### src/rtl/apple_manager.sv
// apple_manager: owns the single apple on the snake grid and pulses eat_apple when the head reaches it
//   clk, reset       clock and asynchronous active-high reset
//   tick             game-step strobe; head_x/head_y are valid while it is high
//   head_x, head_y   snake head position
//   query_x/query_y  candidate cell shown to the occupancy map (combinational)
//   query_occupied   occupancy map answer for the candidate, same cycle
//   apple_x/apple_y  current apple position, apple_valid while it is placed
//   eat_apple        one-cycle pulse to the score tracker
//   no_space         sticky flag: no free cell left on the board
module apple_manager #(
  parameter int GRID_W = 8,
  parameter int GRID_H = 8,
  parameter logic [15:0] SEED = 16'hACE1,
  parameter int MAX_TRIES = 16,
  localparam int XW = $clog2(GRID_W),
  localparam int YW = $clog2(GRID_H)
) (
  input  logic          clk,
  input  logic          reset,
  input  logic          tick,
  input  logic [XW-1:0] head_x,
  input  logic [YW-1:0] head_y,
  output logic [XW-1:0] query_x,
  output logic [YW-1:0] query_y,
  input  logic          query_occupied,
  output logic [XW-1:0] apple_x,
  output logic [YW-1:0] apple_y,
  output logic          apple_valid,
  output logic          eat_apple,
  output logic          no_space
);
  localparam int CW = XW + YW;
  localparam logic [15:0] S0 = (SEED == 16'h0) ? 16'hACE1 : SEED;
  localparam logic [CW-1:0] LAST = CW'(GRID_W * GRID_H - 1);
  typedef enum logic [1:0] {PLACE, SCAN, ACTIVE, FULL} state_t;
  state_t state;
  logic [15:0] lfsr, lfsr_next;
  logic [7:0] tries;
  logic [CW-1:0] scan_idx, cand;
  // With power-of-two grids, raster index and LFSR bits split into (y, x) the same way.
  always_comb begin
    lfsr_next = lfsr[0] ? ((lfsr >> 1) ^ 16'hB400) : (lfsr >> 1);
    cand = (state == SCAN) ? scan_idx : lfsr[CW-1:0];
  end
  assign query_x = cand[XW-1:0];
  assign query_y = cand[CW-1:XW];
  always_ff @(posedge clk or posedge reset) begin
    if (reset) begin
      state <= PLACE;
      lfsr <= S0;
      tries <= '0;
      scan_idx <= '0;
      apple_x <= '0;
      apple_y <= '0;
      apple_valid <= 1'b0;
      eat_apple <= 1'b0;
      no_space <= 1'b0;
    end else begin
      eat_apple <= 1'b0;
      case (state)
        PLACE:
          if (!query_occupied) begin
            apple_x <= query_x;
            apple_y <= query_y;
            apple_valid <= 1'b1;
            tries <= '0;
            state <= ACTIVE;
          end else begin
            lfsr <= lfsr_next;
            tries <= tries + 8'd1;
            if (tries == 8'(MAX_TRIES - 1)) begin
              scan_idx <= '0;
              state <= SCAN;
            end
          end
        SCAN:
          if (!query_occupied) begin
            apple_x <= query_x;
            apple_y <= query_y;
            apple_valid <= 1'b1;
            tries <= '0;
            state <= ACTIVE;
          end else if (scan_idx == LAST) begin
            no_space <= 1'b1;
            state <= FULL;
          end else begin
            scan_idx <= scan_idx + 1'b1;
          end
        ACTIVE: begin
          // Free-running here so placement depends on player timing.
          lfsr <= lfsr_next;
          if (tick && head_x == apple_x && head_y == apple_y) begin
            eat_apple <= 1'b1;
            apple_valid <= 1'b0;
            state <= PLACE;
          end
        end
        default: begin
          apple_valid <= 1'b0;
          no_space <= 1'b1;
        end
      endcase
    end
  end
endmodule

### config.mk
export PLATFORM = asap7
export DESIGN_NAME = apple_manager
export DESIGN_NICKNAME = d
export VERILOG_FILES = /design/src/rtl/apple_manager.sv
export SDC_FILE = /design/constraint.sdc
export NUM_CORES = 1
export LEC_CHECK = 0
export BUFFER_PORTS_ARGS = -buffer_cell BUFx2_ASAP7_75t_R
export CAP_MARGIN = 20
export CORE_MARGIN = 3
export CORE_UTILIZATION = 53
export CORNER = BC
export CTS_CLUSTER_SIZE = 40
export DETAILED_ROUTE_END_ITERATION = 8
export MAX_ROUTING_LAYER = M5
export PLACE_DENSITY = 0.83
export SLEW_MARGIN = 20
export SYNTH_ARGS = -nofsm -noshare
export SYNTH_HDL_FRONTEND = slang
export SYNTH_SLANG_ARGS = --single-unit
### constraint.sdc
# times in ps, capacitances in fF
create_clock -name clk -period 160 [get_ports clk]
set_input_delay 48 -clock clk [delete_from_list [all_inputs] [get_ports clk]]
set_output_delay 48 -clock clk [all_outputs]
set_load 10 [all_outputs]
Yosys cells after proc, flatten, opt, wreduce, memory -nomap -nowiden
Cells that the tools add are included.
{"block": "word_totals", "register_bits": 41, "elab_cells": 71}
{"block": "op_classes", "n_mux": 26, "addsub": 2, "reduce_logical": 15, "bitwise": 3, "n_eq_ne": 16}
{"op": "16-bit two-way mux", "count": 2}
{"op": "16-bit one-hot mux with 2 select lines", "count": 1}
{"op": "6-bit two-way mux", "count": 5}
{"op": "8-bit two-way mux", "count": 2}
{"op": "8-bit one-hot mux with 2 select lines", "count": 1}
{"op": "2-bit inequality test (second input constant)", "count": 7}
{"op": "6-bit one-hot mux with 2 select lines", "count": 1}
{"op": "2-bit two-way mux", "count": 5}
{"op": "8-bit by 1-bit adder with 8-bit output (second input constant)", "count": 1}
{"op": "8-bit by 4-bit equality test with 1-bit output (second input constant)", "count": 1}
{"op": "2-bit AND reduction", "count": 4}
{"op": "6-bit by 1-bit adder with 6-bit output (second input constant)", "count": 1}
{"op": "3-bit equality test", "count": 2}
{"op": "6-bit equality test (second input constant)", "count": 1}
{"op": "1-bit two-way mux", "count": 6}
{"op": "2-bit one-hot mux with 3 select lines", "count": 1}
{"op": "5-bit AND reduction", "count": 1}
{"op": "3-bit inverter with 4-bit output", "count": 1}
{"op": "1-bit one-hot mux with 2 select lines", "count": 2}
{"op": "4-bit AND reduction", "count": 1}
{"op": "2-bit nonzero test", "count": 2}
{"op": "2-bit OR reduction", "count": 2}
{"op": "3-bit by 2-bit inequality test with 1-bit output (second input constant)", "count": 1}
{"op": "3-bit inequality test (second input constant)", "count": 1}
{"op": "other kinds (8)", "count": 10}

Depth between registers and ports, before layout
Gate-level depths: netlist of run 1.
{"block": "depth", "word_depth": 5, "mapped_depth": 6, "ltp_nobuf": 4}

Least setup slack after synthesis of run 1
Ideal clock, no wire load.
{"block": "synth_timing", "kind": "reg2out", "start": "register state[0]", "end": "output port query_x[0]", "n_path_buf": 2, "arrival_ps": 144.8, "stages_incl_launch_ff": 6, "path_slack_ps": -32.8, "cell_sequence": "DFFASRHQNx1 -> BUFx2 -> INVx2 -> BUFx4f -> NAND2x1 -> AOI21x1"}
{"block": "synth_via", "elab_chain_cells": 2}
{"element": "from (decl)", "line": "36", "source": "state_t state;"}
{"element": "from (signal assigned)", "line": "49", "source": "state <= PLACE;"}
{"element": "from (signal assigned)", "line": "67", "source": "state <= ACTIVE;"}
{"element": "from (signal assigned)", "line": "73", "source": "state <= SCAN;"}
{"element": "2-bit by 1-bit equality test with 1-bit output", "line": "43", "source": "cand = (state == SCAN) ? scan_idx : lfsr[CW-1:0];"}
{"element": "6-bit two-way mux", "line": "43"}
{"element": "to (decl)", "line": "23", "source": "output logic [XW-1:0] query_x,"}
Every way passes these cells.

Final worst setup path of run 1
{"block": "layout_timing", "start": "register state[0]", "end": "output port query_x[1]"}
The elaborated chain is that of the path after synthesis.

==> reports/metrics.cfg, run 1 <==
[worst_setup_path]
critPathKind=flip-flop to output port
start_kind=flip-flop
crit_fanout=8
crit_arrival_ps=167
worstSetupEndpointType=output port
required_ps=112

[place]
placed_cell_area_um2=39.70
portBuffers=24
place_ws_ps=-12.97
dp_hpwl_um=517.2
place_congestion=0.6101

[synthesis]
netlist.top_cell.by_area=DFFASRHQNx1
async_flop_share_pct=100.0
synth_cells=209
avgSynthCellArea_um2=0.1528
ys_top_cells_by_count=41 x DFFASRHQNx1, 25 x AOI21x1, 23 x AND3x1
synth_top_area_share_pct=48.68
yosysSeqAreaShare_pct=48.68
synthFlopType=DFFASRHQNx1
yosys.cell_count.top_type=DFFASRHQNx1
synthesis.area_um2=31.93
ys_ff_latch=41
synthTopCellsByArea=DFFASRHQNx1 49%, AOI21x1 9.1%, AND3x1 6.3%, AND2x2 3.6%, OAI21x1 3.3%
ys_types=30
yosysWarnings=1

[timing]
rsz0062_at_grt=yes
slew-limit-headroom_pct=85.91
tightest_slew_ps=45.10
period_needed_ps=214.6
clock_skew_ps=4.878
slew_violations=0
fin_ws_ps=-54.57
hold_violations=0
finalSetupViolCount=48
max_freq_mhz=4661
finalCritPeriodShare_pct=134.1

[die]
ios=25
die_x_um=13.76
core_um2=56.29
start_util_pct=56.72
std_cell_rows=27
die_y_um=13.76
die_area_um2=189.4

[layout]
areaGrowthSynthToFinish_pct=39.13
layout-drive-gt1-share_pct=42.60
nFillCells=193
register_area_um2=15.54
multi_input_area_um2=15.03
finish.utilization_pct=78.92
fin_nets=340
antenna_cells=0
design_area_um2=44.43

[detailed_routing]
wl_per_cell_um=1.997
num_vias=2511
first_iter_violations=66
totalWireLength_um=769
drcViolationCount=0
m4WireLength_um=72
vias_per_cell=6.522
drt-m2-wl_um=270
antenna_left=0
wl_m3_um=413
drt-pass1-iter-count=4

[clocking]
cts_tree=done
cts_sinks=41
cts_hold_buf=0
clk_latency_ps=40
clk_pin_slew_worst_paths_ps=29
root_buffer=BUFx2
cts_made_buffers=5
cts_buffer_depth=2
htreeDepth=2

[global_routing]
grt_max_degree=16
grt_pass1_wl_mm=1.123
grt_overflow=0
grtUsageTotal_pct=5.769
grt_pass1_vias=2262

[outcome]
failed_checks=setup timing
outcome=finished with violations

[pwr]
p_total_w=0.0007308
p_leak_nw=31.44
ir_drop_mv=4.858
power.density_nw_per_um2=16450

[flow_run]
maxCapViolations=0

[min_path]
hold_path.class=input pin to async pin

stage by stage:
step           hold slack (ps)  TNS, ps  instances
4_1_cts                  17.91   -461.1        373
5_1_grt                  16.10   -796.1        385
3_3_place_gp             37.34   -207.8        353
3_5_place_dp             38.80   -243.7        353
6_report                 17.09   -598.2        385
2_1_floorplan            35.90   -147.3        249
power breakdown:
part	switching (W)	internal, W	total [W]
clock network	0.000125	0.000135	0.000260
registers	0.0000222	0.000327	0.000350
logic	0.0000575	0.0000642	0.000122
total	0.000205	0.000526	0.000731
layout make-up:
type	count	area share (%)
Multi-Input combinational cell	138	33.84
Tap cell	54	3.544
Inverter	19	2.133
Timing Repair Buffer	84	19.43
Sequential cell	41	34.99
Clock buffer	8	2.035
Tie cell	41	4.037
per-layer routing:
metal | vias up | share of wire (%) | track usage [%]
M1 | 921 | - | -
M2 | 1390 | 35 | 9.879
M6 | 0 | 0 | -
M5 | 0 | 1.7 | 0.8120
M4 | 22 | 9.4 | 1.271
M7 | - | 0 | -
M3 | 178 | 54 | 9.341
layout by cell type (no fill, tap or decap), types with 9 or more instances in the layout:
master,instances
BUFx2,15
OA21x2,9
AOI21x1,25
DFFASRHQNx1,41
OAI21x1,9
AND2x2,13
AND3x1,22
INVx1,12
BUFx6f,21
TIEHIx1,41
BUFx3,52
OR3x1,9
critical path, cell delays in order, from the launching register on:
cell,delay [ps]
DFFASRHQNx1,53
INVx3,17
AND3x1,22
AOI21x1,11
BUFx6f,19
path summary, 6_finish.rpt:
kind | start | end | slack [ps] | depth (start not counted)
worst min register to register | lfsr[7]$_DFFE_PP1P_ | lfsr[7]$_DFFE_PP1P_ | 39 | 1
worst min-delay path | reset | scan_idx[1]$_DFFE_PP0P_ | 17 | 3
worst max register to register | state[0]$_DFFE_PP0P_ | scan_idx[4]$_DFFE_PP0P_ | -20 | 6
max in group asynchronous | reset | lfsr[0]$_DFFE_PP1P_ | 109 | 3
min in group clk | lfsr[7]$_DFFE_PP1P_ | lfsr[7]$_DFFE_PP1P_ | 39 | 1
worst max-delay path | state[0]$_DFFE_PP0P_ | query_x[1] | -55 | 4
registers in the layout (all words and copies together) (netlist names):
| signal | cells |
|---|---|
| eat_apple | 1 |
| apple_x | 3 |
| scan_idx | 6 |
| lfsr | 16 |
| state | 2 |
| apple_valid | 1 |
| no_space | 1 |
| apple_y | 3 |
| tries | 8 |
cells by family after synthesis:
| logic type | after synthesis | share of synthesized area [%] |
|---|---|---|
| other | 1 | 0.1370 |
| AND/OR/NAND/NOR | 66 | 18.31 |
| flip-flops | 41 | 48.68 |
| buffers and inverters | 30 | 5.342 |
| XOR/XNOR | 7 | 3.516 |
| AO/OA/AOI/OAI | 64 | 24.02 |
what timing repair did:
item	CTS	global route
gates resized for setup	51	10
endpoints found under the setup margin	48	54
setup buffers	12	11
pin swaps	7	16
cloned	1	1
(Power assumes the default switching activity.)
==> run 2, diff against run 1 <==
Settings changed: CORE_MARGIN 3 to unset.
==> reports/metrics.cfg, run 2 (synthesis gave the netlist of run 1 again) <==
[worst_setup_path]
cp_slowest_cell=DFFASRHQNx1
required_ps=112  ; about the same
max_stage_delay_ps=53  ; about the same
critPathKind=flip-flop to output port
path_buf_inv=2  ; unchanged
start_kind=flip-flop
crit_arrival_ps=167  ; about the same
worstSetupEndpointType=output port
crit_chain=INVx3 -> NAND2x2 -> AOI21x1 -> BUFx6f
crit_fanout=8  ; unchanged
critPathTopFamily=flip-flops

[timing]
period_needed_ps=215.2  ; +0.5970 ps
finalCritPeriodShare_pct=134.5  ; +0.37 points
hold_violations=0  ; unchanged
rsz0062_at_grt=yes
max_freq_mhz=4648  ; -0.28%
fin_ws_ps=-55.16  ; -0.5970 ps
finalSetupViolCount=52  ; +8.3%
slew_violations=0  ; unchanged
whs_ps=12.81  ; -4.280 ps
clock_skew_ps=4.176  ; -0.7013 ps
slew-limit-headroom_pct=86.90  ; +0.99 points
tightest_slew_ps=41.91  ; -3.182 ps

[die]
core_um2=58.38  ; +3.7%
ios=25  ; unchanged
die_area_um2=95.28  ; -50%
std_cell_rows=28  ; +3.7%
start_util_pct=54.70  ; -2.0 points
die_y_um=9.761  ; -29%
die_x_um=9.761  ; -29%

[pwr]
ir_drop_mv=6.012  ; +24%
p_leak_nw=32.92  ; +4.7%
power.density_nw_per_um2=16230  ; -1.4%
p_total_w=0.0007331  ; +0.32%

[global_routing]
grt_pass1_wl_mm=1.091  ; -2.8%
grt_max_degree=16  ; unchanged
grt_pass1_vias=2264  ; +0.088%
grtUsageTotal_pct=11.60  ; +5.8 points
grt_overflow=0  ; unchanged

[layout]
layout-drive-gt1-share_pct=42.64  ; +0.044 points
finalNonFillerCells=389  ; +1.0%
design_area_um2=45.18  ; +1.7%
final_cell_mix=50 x BUFx3, 41 x DFFASRHQNx1, 41 x TIEHIx1
largest_register=lfsr
nFillCells=219  ; +13%
antenna_cells=0  ; unchanged
largest_reg_flops=16  ; unchanged
fin_nets=342  ; +0.59%
reg_top3=lfsr (16), tries (8), scan_idx (6)
layout_commonest_cell=BUFx3
areaGrowthSynthToFinish_pct=41.51

[detailed_routing]
vias_per_cell=6.285  ; -3.6%
antenna_left=0  ; unchanged
wl_per_cell_um=1.779  ; -11%
first_iter_violations=69  ; +4.5%
num_vias=2445  ; -2.6%
totalWireLength_um=692  ; -10%
drt-pass1-iter-count=4  ; unchanged
drcViolationCount=0  ; unchanged

[clocking]
htreeDepth=2  ; unchanged
clk_latency_ps=40  ; about the same
root_buffer=BUFx2
cts_buffer_depth=2  ; unchanged
cts_made_buffers=5  ; unchanged
cts_tree=done
cts_sinks=41  ; unchanged
clk_pin_slew_worst_paths_ps=29  ; about the same

[min_path]
hold_path.class=input pin to async pin

[place]
place_congestion=0.5816  ; -4.7%
portBuffers=24  ; unchanged
placed_cell_area_um2=39.58  ; -0.29%
dp_hpwl_um=456.2  ; -12%
dp_cells=351  ; -0.57%
place_ws_ps=-12.47  ; +0.5003 ps

[outcome]
failed_checks=setup timing
outcome=finished with violations

[flow_run]
maxCapViolations=0  ; unchanged

## run 2: where the power goes
part / leakage, nW / total, W / internal [W] / switching [W]
registers: 4.74 / 0.000350 / 0.000327 / 0.0000229
logic: 27.4 / 0.000121 / 0.0000639 / 0.0000575
clock network: 0.739 / 0.000261 / 0.000131 / 0.000130
total: 32.9 / 0.000733 / 0.000522 / 0.000211
## run 2: cell type report
cell class / count / area [µm²] / share of cell area (%)
tap: 56 / 1.633 / 3.614
sequential: 41 / 15.54 / 34.40
clock inverter: 1 / 0.08748 / 0.1936
clock buffer: 7 / 0.8311 / 1.839
multi-input combinational: 137 / 15.10 / 33.43
inverter: 19 / 0.9623 / 2.130
timing repair buffer: 87 / 9.229 / 20.43
tie: 41 / 1.793 / 3.969
## run 2: final timing paths
| check | startpoint | end | slack [ps] | cells past startpoint |
|---|---|---|---|---|
| min in group clk | query_occupied | scan_idx[0]$_DFFE_PP0P_ | 27 | 3 |
| min | reset | scan_idx[5]$_DFFE_PP0P_ | 13 | 2 |
| max reg2reg | state[0]$_DFFE_PP0P_ | tries[5]$_DFFE_PP0P_ | -23 | 7 |
| max | state[0]$_DFFE_PP0P_ | query_y[1] | -55 | 4 |
| max in group asynchronous | reset | lfsr[13]$_DFFE_PP1P_ | 94 | 3 |
| min reg2reg | lfsr[15]$_DFFE_PP1P_ | lfsr[15]$_DFFE_PP1P_ | 39 | 1 |
## run 2: routing by layer
layer | share of wire (%) | vias up | track usage, % | wire length (µm)
M1 | - | 923 | - | -
M2 | 35 | 1353 | 19.41 | 242
M3 | 55 | 155 | 19.29 | 378
M4 | 9.0 | 14 | 2.235 | 62
M5 | 1.3 | 0 | 2.111 | 9
M6 | 0 | 0 | - | 0
M7 | 0 | - | - | 0
## run 2: worst register-to-register path, stage delays in order, from the launching register on
cell	delay (ps)
DFFASRHQNx1	53
INVx3	15
BUFx3	18
BUFx6f	14
AO211x2	26
BUFx3	17
OAI21x1	9
AND3x1	19
## run 2: timing repair
action / in CTS / in global routing
gates cloned: 2 / 0
pin swaps: 9 / 8
setup buffers: 24 / 5
gates resized for setup: 59 / 12
hold buffers: 0 / 0
endpoints found under the setup margin: 47 / 56
## run 2: through the flow
step                      utilization, %  setup TNS (ps)
after global routing               77.40           -1131
after global placement             67.81          -183.0
after CTS                          75.65          -793.9
after detailed placement           67.81          -199.6
after floorplan                        -          -147.3
final                              77.40          -907.4
==> run 3, diff against run 2 <==
Settings changed: CORE_UTILIZATION 53 to 55.
Clock period 160 ps to 230 ps, I/O delays scaled along.
==> reports/metrics.cfg, run 3 (synthesis gave the netlist of run 1 again) <==
[outcome]
outcome=finished with violations
failed_checks=setup timing

[global_routing]
grt_overflow=0  ; unchanged
grt_pass1_wl_um=963  ; -12%
grtUsageTotal_pct=10.84  ; -0.76 points
grt_max_degree=42  ; +26
grt_pass1_vias=2077  ; -8.3%

[pwr]
ir_drop_mv=3.422  ; -43%
p_clk_share_pct=36.1  ; +0.4 points
power.density_nw_per_um2=12610  ; -22%
seq_power_share_pct=49.4  ; +1.6 points
p_leak_nw=23.94  ; -27%
combPwrFrac_pct=14.6  ; -2.0 points
p_int_w=0.0003577  ; -32%
switching_share_pct=27.82  ; -0.93 points
p_sw_w=0.0001379  ; -35%

[layout]
antenna_cells=0  ; unchanged
areaGrowthSynthToFinish_pct=23.11
multi_input_area_um2=14.81  ; -1.9%
largest_register=lfsr
fin_nets=296  ; -13%
final_cell_mix=41 x DFFASRHQNx1, 41 x TIEHIx1, 25 x AOI21x1
reg_top3=lfsr (16), tries (8), scan_idx (6)
nFillCells=257  ; +17%
largest_reg_flops=16  ; unchanged
design_area_um2=39.31  ; -13%
layout-drive-gt1-share_pct=31.01  ; -12 points
register_area_um2=15.54  ; unchanged

[timing]
whs_ps=37.61  ; +24.80 ps
slew-limit-headroom_pct=79.30  ; -7.6 points
slew_violations=0  ; unchanged
rsz0062_at_grt=yes
finalCritPeriodShare_pct=101.5
hold_violations=0  ; unchanged
finalSetupViolCount=6  ; -88%
period_needed_ps=233.4
max_freq_mhz=4285
clock_skew_ps=4.702  ; +0.5253 ps
tightest_slew_ps=66.23  ; +24.32 ps
fin_ws_ps=-3.395  ; +51.77 ps

[die]
core_um2=55.11  ; -5.6%
die_x_um=9.619  ; -1.5%
std_cell_rows=27  ; -3.6%
start_util_pct=57.94  ; +3.2 points
die_area_um2=92.53  ; -2.9%
ios=25  ; unchanged
die_y_um=9.619  ; -1.5%

[detailed_routing]
num_vias=2154  ; -12%
drcViolationCount=0  ; unchanged
wl_per_cell_um=1.628  ; -8.5%
wl_m3_um=279  ; -26%
drt-pass1-iter-count=3  ; -1
vias_per_cell=6.317  ; +0.50%
antenna_left=0  ; unchanged
totalWireLength_um=555  ; -20%
m4WireLength_um=58  ; -6.5%
first_iter_violations=70  ; +1.4%
drt-m2-wl_um=205  ; -15%

[clocking]
cts_tree=done
htreeDepth=2  ; unchanged
root_buffer=BUFx2
clk_pin_slew_worst_paths_ps=27  ; -2 ps
cts_made_buffers=5  ; unchanged
cts_sinks=41  ; unchanged
clk_latency_ps=40  ; about the same
cts_hold_buf=0  ; unchanged
cts_buffer_depth=2  ; unchanged

[flow_run]
maxCapViolations=0  ; unchanged

[worst_setup_path]
critPathKind=flip-flop to output port
crit_chain=INVx2 -> NAND2x2 -> AOI21x1 -> BUFx6f
critPathTopFamily=flip-flops
max_stage_delay_ps=56  ; +3 ps
required_ps=161  ; +49 ps
worstSetupEndpointType=output port
crit_fanout=6  ; -2
start_kind=flip-flop
cp_slowest_cell=DFFASRHQNx1
path_buf_inv=2  ; unchanged
crit_arrival_ps=164  ; -3 ps

[min_path]
hold_path.class=flip-flop to flip-flop

[place]
place_congestion=0.5702  ; -2.0%
placed_cell_area_um2=36.79  ; -7.1%
portBuffers=24  ; unchanged
dp_hpwl_um=411.7  ; -9.8%

==> run 3: cell types whose count changed in the layout (fill, tap and decap cells not counted), sizes merged <==
cell and delta:
BUF -46
==> run 3: worst paths after layout <==
kind                                   endpoint            startpoint  cells after the start  slack, ps
min reg2reg                no_space$_DFFE_PP0P_  no_space$_DFFE_PP0P_                      1         38
min                        no_space$_DFFE_PP0P_  no_space$_DFFE_PP0P_                      1         38
max                                  query_x[0]  state[0]$_DFFE_PP0P_                      4         -3
min in group asynchronous   eat_apple$_DFF_PP0_                 reset                      3         44
max reg2reg                tries[2]$_DFFE_PP0P_  state[0]$_DFFE_PP0P_                      5         35
max in group asynchronous   lfsr[7]$_DFFE_PP1P_                 reset                      3        140
==> run 3: through the flow <==
| step | cells | setup slack [ps] | utilization [%] | setup TNS, ps | total power, W |
|---|---|---|---|---|---|
| final | 341 | -3.395 | 71.32 | -17.96 | 0.0004956 |
| after floorplan | 249 | 16.23 | - | 0 | 0.0003098 |
| after global routing | 341 | -10.13 | 71.32 | -58.24 | 0.0005104 |
| after global placement | 322 | 21.89 | 66.75 | 0 | 0.0003204 |
| after detailed placement | 322 | 18.77 | 66.75 | 0 | 0.0003221 |
| after CTS | 339 | -3.712 | 71.01 | -18.73 | 0.0004975 |
==> run 3: timing repair <==
| item | 4_1_cts | 5_1_grt |
|---|---|---|
| setup buffers | 8 | 2 |
| gates cloned | 1 | 0 |
| pin swaps | 1 | 0 |
| setup endpoints to repair | 6 | 6 |
| resized for setup | 22 | 0 |
==> run 3: layout make-up <==
type	count	share of cell area [%]
repair buffers	40	9.570
tie cells	41	4.562
multi-input cells	137	37.69
inverters	19	2.188
well taps	54	4.006
flip-flops and latches	41	39.54
clock buffers	8	2.300
repair inverters	1	0.1484
==> run 3: routing by layer <==
| metal | track usage [%] | share of wire [%] |
|---|---|---|
| M2 | 18.39 | 37 |
| M3 | 17.34 | 50 |
| M4 | 2.327 | 10 |
| M5 | 2.430 | 2.0 |
| M6 | - | 0 |
| M7 | - | 0 |
==> run 3: power by group through the flow <==
stage	Sequential, W	Combinational (W)	Clock, W
finish	0.000245	0.0000722	0.000179
global route	0.000246	0.0000761	0.000188
CTS	0.000245	0.0000720	0.000181
detailed placement	0.000251	0.0000708	0
global placement	0.000251	0.0000697	0
floorplan	0.000250	0.0000600	0
